### config.mk
export PLATFORM = asap7
export DESIGN_NAME = sparse_rle_decoder
export DESIGN_NICKNAME = d
export VERILOG_FILES = /design/src/rtl/sparse_rle_decoder.sv
export SDC_FILE = /design/constraint.sdc
export NUM_CORES = 1
export LEC_CHECK = 0
export ABC_AREA = 0
export BUFFER_PORTS_ARGS = -buffer_cell BUFx4_ASAP7_75t_R
export CAP_MARGIN = 25
export CORE_AREA = 1 1 11.4 11.6
export CORNER = TC
export DETAILED_ROUTE_END_ITERATION = 10
export DIE_AREA = 0 0 12.4 12.6
export SYNTH_ARGS = -nofsm -noshare
export SYNTH_HDL_FRONTEND = slang
export SYNTH_SLANG_ARGS = --single-unit
### constraint.sdc
# times in ps, capacitances in fF
create_clock -name clk -period 520 [get_ports clk]
set_input_delay 52 -clock clk [delete_from_list [all_inputs] [get_ports clk]]
set_output_delay 52 -clock clk [all_outputs]
set_load 2 [all_outputs]
### src/rtl/sparse_rle_decoder.sv
// Purpose : expands (value, zero-run) pairs of one channel into a dense,
//           position-addressed activation stream of dense_len words.
// Latency : first dense word valid the cycle after a pair is accepted; one
//           FETCH bubble per pair. done pulses the cycle after the final handshake.
// Backpres: out_data/out_addr/out_last hold while out_valid && !out_ready;
//           in_ready depends on state only, never on out_ready.
//
// Ports:
//   clk, rst               clock, asynchronous active-high reset
//   start, dense_len       channel start pulse (IDLE only) and dense length
//   in_valid/in_ready      compressed pair handshake: in_data, in_index, in_last
//   out_valid/out_ready    dense word handshake: out_data, out_addr, out_last
//   busy, done, overflow   status: not idle, completion pulse, sticky overrun

module sparse_rle_decoder #(
   parameter int DATA_W = 16,
   parameter int IDX_W  = 4,
   parameter int LEN_W  = 10
) (
   input  logic                     clk,
   input  logic                     rst,
   input  logic                     start,
   input  logic [LEN_W-1:0]         dense_len,
   input  logic                     in_valid,
   output logic                     in_ready,
   input  logic signed [DATA_W-1:0] in_data,
   input  logic [IDX_W-1:0]         in_index,
   input  logic                     in_last,
   output logic                     out_valid,
   input  logic                     out_ready,
   output logic signed [DATA_W-1:0] out_data,
   output logic [LEN_W-1:0]         out_addr,
   output logic                     out_last,
   output logic                     busy,
   output logic                     done,
   output logic                     overflow
);

   localparam logic [2:0] S_IDLE  = 3'd0;
   localparam logic [2:0] S_FETCH = 3'd1;
   localparam logic [2:0] S_ZERO  = 3'd2;
   localparam logic [2:0] S_VAL   = 3'd3;
   localparam logic [2:0] S_PAD   = 3'd4;
   localparam logic [2:0] S_DRAIN = 3'd5;

   logic [2:0]               state;
   logic [LEN_W-1:0]         len;
   logic [LEN_W-1:0]         pos;
   logic [IDX_W-1:0]         run_cnt;
   logic signed [DATA_W-1:0] data_q;
   logic                     last_seen;

   logic out_hs;
   logic at_end;

   assign out_hs = out_valid && out_ready;
   // Only meaningful in emitting states, where len is always >= 1.
   assign at_end = (pos == len - LEN_W'(1));

   assign in_ready  = (state == S_FETCH) || (state == S_DRAIN);
   assign out_valid = (state == S_ZERO) || (state == S_VAL) || (state == S_PAD);
   assign out_data  = (state == S_VAL) ? data_q : '0;
   assign out_addr  = pos;
   assign out_last  = out_valid && at_end;
   assign busy      = (state != S_IDLE);

   always_ff @(posedge clk or posedge rst) begin
      if (rst) begin
         state     <= S_IDLE;
         len       <= '0;
         pos       <= '0;
         run_cnt   <= '0;
         data_q    <= '0;
         last_seen <= 1'b0;
         done      <= 1'b0;
         overflow  <= 1'b0;
      end else begin
         done <= 1'b0;
         case (state)
            S_IDLE: begin
               if (start) begin
                  len       <= dense_len;
                  pos       <= '0;
                  run_cnt   <= '0;
                  last_seen <= 1'b0;
                  overflow  <= 1'b0;
                  if (dense_len == '0) begin
                     done <= 1'b1;
                  end else begin
                     state <= S_FETCH;
                  end
               end
            end

            S_FETCH: begin
               if (in_valid) begin
                  data_q    <= in_data;
                  run_cnt   <= in_index;
                  last_seen <= in_last;
                  state     <= (in_index != '0) ? S_ZERO : S_VAL;
               end
            end

            S_ZERO: begin
               if (out_hs) begin
                  pos     <= pos + LEN_W'(1);
                  run_cnt <= run_cnt - IDX_W'(1);
                  if (at_end) begin
                     // Dense buffer full mid-run: the rest of the pair is dropped.
                     if (last_seen) begin
                        state <= S_IDLE;
                        done  <= 1'b1;
                     end else begin
                        state    <= S_DRAIN;
                        overflow <= 1'b1;
                     end
                  end else if (run_cnt == IDX_W'(1)) begin
                     state <= S_VAL;
                  end
               end
            end

            S_VAL: begin
               if (out_hs) begin
                  pos <= pos + LEN_W'(1);
                  if (at_end) begin
                     if (last_seen) begin
                        state <= S_IDLE;
                        done  <= 1'b1;
                     end else begin
                        state    <= S_DRAIN;
                        overflow <= 1'b1;
                     end
                  end else if (last_seen) begin
                     state <= S_PAD;
                  end else begin
                     state <= S_FETCH;
                  end
               end
            end

            S_PAD: begin
               if (out_hs) begin
                  pos <= pos + LEN_W'(1);
                  if (at_end) begin
                     state <= S_IDLE;
                     done  <= 1'b1;
                  end
               end
            end

            S_DRAIN: begin
               // Swallow surplus pairs so the upstream reader ends on a channel boundary.
               if (in_valid && in_last) begin
                  state <= S_IDLE;
                  done  <= 1'b1;
               end
            end

            default: state <= S_IDLE;
         endcase
      end
   end

endmodule

==> results summary <==
By area the synthesized netlist is led by DFFASRHQNx1_ASAP7_75t_R (41%), OA21x2_ASAP7_75t_R (8.7%), NAND2x1_ASAP7_75t_R (6.8%). The clock insertion delay at the later pin of the skew report is approximately 57 ps. The static leakage came out at 0.03980 µW. The post-CTS setup repair buffer count is 0. between 60 and 70 I/O pins were placed.

The chip width is 12.40 µm. The routed length on M4 is approximately 90 µm. The overall die area came out at about 160 µm². The die is ~13 µm tall. The kind of capture point of the worst setup path is an output port.

After detailed placement, the design holds a cell count of 478. The run finished with clean final reports. The worst setup path is of the reg2out kind. The design area is about 53 µm². The count of nets left with antenna violations after detail routing is 0. The routed design has 864 µm of wire.

Clock tree synthesis inserted a total of 5 buffers. The final number of hold-violating endpoints came out at 0. The placement-stage cell area came out at around 52 µm². Total power for the finished layout comes to about 600 µW.

The number of stages on the worst hold path is 2. The final period demand of the worst path is ~400 ps. The share of the yosys chip area belonging to registers came out at around two fifths. The number of pins exceeding their max-slew limit in the final report is 0.

The routed wire length on M3 is between 400 and 500 µm. The count of antenna diodes in the layout came out at 0. TritonCTS built the clock tree. The leading area contributor after synthesis is DFFASRHQNx1_ASAP7_75t_R.

The highest cell delay on the worst timing path came out at roughly 92 ps. The share of post-route cells with drive strength above 1 came out at a little under two fifths. The number of buffers between clock root and the deepest sink is 2. The worst setup path is launched from a register. The Yosys warning count is 1. The number of global-route vias before repair came out at around 3000. The worst path uses approximately four fifths of the clock period. The count of maximum capacitance violations is 0.

The number of cells upsized or downsized after cts came out at 0. The cell count after synthesis is around 300. The setup violation total in the final timing report is 0.

The H-tree was split into 2 levels. The power density over the cells is about 12000 mW/mm². The total routing resource utilization after global routing came out at slightly below 7%.

Counting instances in the post-synthesis netlist gives the leading cell types as DFFASRHQNx1_ASAP7_75t_R (46), OA21x2_ASAP7_75t_R (36), NAND2x1_ASAP7_75t_R (33), NOR2x1_ASAP7_75t_R (28), INVx1_ASAP7_75t_R (25). The post-route M2 wirelength came out at ~340 µm. The signal on the critical path passes through AND5x2 > AND2x2 > XOR2x2 > AO21x1 > AO32x1 > AND4x1 > BUFx4. The post-synthesis average cell area came out at between 0.1 and 0.15 µm². Setup repair after global routing left no endpoint under its margin. The area growth from synthesis to layout is 25.22%. The initial cell density of the core came out at between 30% and 40%. The final non-filler cell total came out at 486. For this run, the detailed router's first-pass iteration total came to 3. The global placer's final weighted congestion is between 0.5 and 0.6.

The number of vias after detailed routing came out at between 3000 and 4000. The standard-cell row count came out at 38. Among all stages on the critical path, the largest delay is contributed by DFFASRHQNx1_ASAP7_75t_R.

Along the worst path, the maximum fanout reaches 7. The synthesized flop and latch total came out at 46. At the pin with the least slew margin, the transition time is 207.4 ps.

Port buffering added 67 buffers. The number of unique standard cell types used by synthesis is 33. The netlist area before placement came out at around 42 µm². Counting cells, the worst reg-to-reg path comes to 7. The fraction of registers with async set or reset after synthesis is 100.0%.

The first routing iteration left 76 violations. Entering global routing, the biggest net connects 47 pins. The residual DRC count came out at 0. Data on the critical path is required at its endpoint by approximately 470 ps. The tree is rooted in a BUFx2_ASAP7_75t_R. The final-layout setup total negative slack came out at 0 ps. For this run, the top clock speed supported by timing is ~2500 MHz. The count of hold buffers inserted by post-cts repair is 0. The detailed-placement wirelength estimate came out at 647 µm.

The final net count came out at 445. Data arrives at the worst endpoint at between 300 and 400 ps. Measured against its own limit, the worst slew margin works out to 35.19%. After detailed routing, the average wire length per cell comes to about 1.8 µm.

The via count normalized by instance count is roughly 6.3. In the post-synthesis netlist, the cell with the most instances is DFFASRHQNx1_ASAP7_75t_R. The clock-pin slew on the worst setup and hold paths came out at 46 ps. The first global-routing pass estimated ~1.4 mm of wire. The maximum ir drop on the vdd rail came out at a little over 4 mV.

The setup clock skew after layout came out at 5.396 ps. CTS saw 46 sinks. The global-route congestion overflow total came out at 0. The portion of synthesized cell area occupied by the leading cell type is roughly 41%. Among all flip-flop cells after synthesis, the most frequent one is DFFASRHQNx1_ASAP7_75t_R. The area inside the core boundary is between 100 and 150 µm².

The fill cell total of the finished layout is between 500 and 600. Final hold analysis gives a worst-case slack of approximately 13 ps. The tightest min-delay check is of the in2reg type.
==> stage by stage <==
| step | util, % | worst slack [ps] |
|---|---|---|
| finish | 49.67 | 114.0 |
| global route | 49.67 | 101.4 |
| CTS | 49.67 | 111.5 |
| detailed placement | 49.03 | 152.9 |
| global placement | 49.03 | 155.9 |
| floorplan | - | 169.3 |
==> power by group <==
group	switching (µW)	internal [µW]
Sequential	58.1	158
Clock	35.6	17.9
Combinational	151	191
==> final cells by class <==
type / count / area (µm²) / area share, %
repair buffers: 70 / 7.100 / 13.44
multi-input cells: 214 / 22.22 / 42.05
inverters: 26 / 1.166 / 2.208
clock buffers: 6 / 0.5395 / 1.021
flip-flops and latches: 46 / 17.44 / 33.00
tie cells: 46 / 2.012 / 3.808
well taps: 76 / 2.216 / 4.194
clock inverters: 2 / 0.1458 / 0.2759
==> sequential cells by signal (all words and copies together) (netlist names) <==
name / cells
data_q: 16
done: 1
last_seen: 1
len: 10
out_addr: 10
overflow: 1
run_cnt: 4
state: 3
==> critical path, delay by kind of cell (launching register included) <==
family                 cells  cell delay, ps
AND/OR/NAND/NOR            3             102
buffers and inverters      1              25
AO/OA/AOI/OAI              2              42
XOR/XNOR                   1              34
flip-flops                 1              92
==> cells in the final DEF (no fill, tap or decap), drive strengths merged, types with 16 or more instances in the layout <==
master     Yosys  routed
INV           26      28
XNOR2         16      16
NOR2          28      28
NAND2         33      33
AO21          19      19
BUF           16      76
AND3          17      17
OA21          36      36
TIEHI          1      46
DFFASRHQN     46      46
==> worst paths after layout <==
kind	start	endpoint	slack, ps
worst max-delay path	len[1]	out_last	114
worst min-delay path	in_data[6]	data_q[6]	13
worst max register to register	len[1]	state[0]	142
worst min register to register	overflow	overflow	70
max in group asynchronous	rst	done	436
min in group asynchronous	rst	data_q[10]	43
==> layer usage <==
metal	vias to the layer above	global-route usage (%)	part of all wire, %
M6	0	0	0
M4	35	3.290	10
M5	0	2.405	3.9
M2	1694	15.80	39
M1	1186	-	-
M3	158	12.91	47
M7	-	0	0
==> cells by family (layout without fill, tap and decap cells) <==
logic type / after synthesis / after routing / share of synthesized area, %
simple gates: 118 / 118 / 25.92
compound gates: 77 / 77 / 19.42
xor+xnor: 19 / 19 / 7.326
flops: 46 / 46 / 41.33
buf+inv: 42 / 104 / 5.909
other cells: 1 / 46 / 0.1037
No activity file was read; power rests on OpenSTA's default activity.
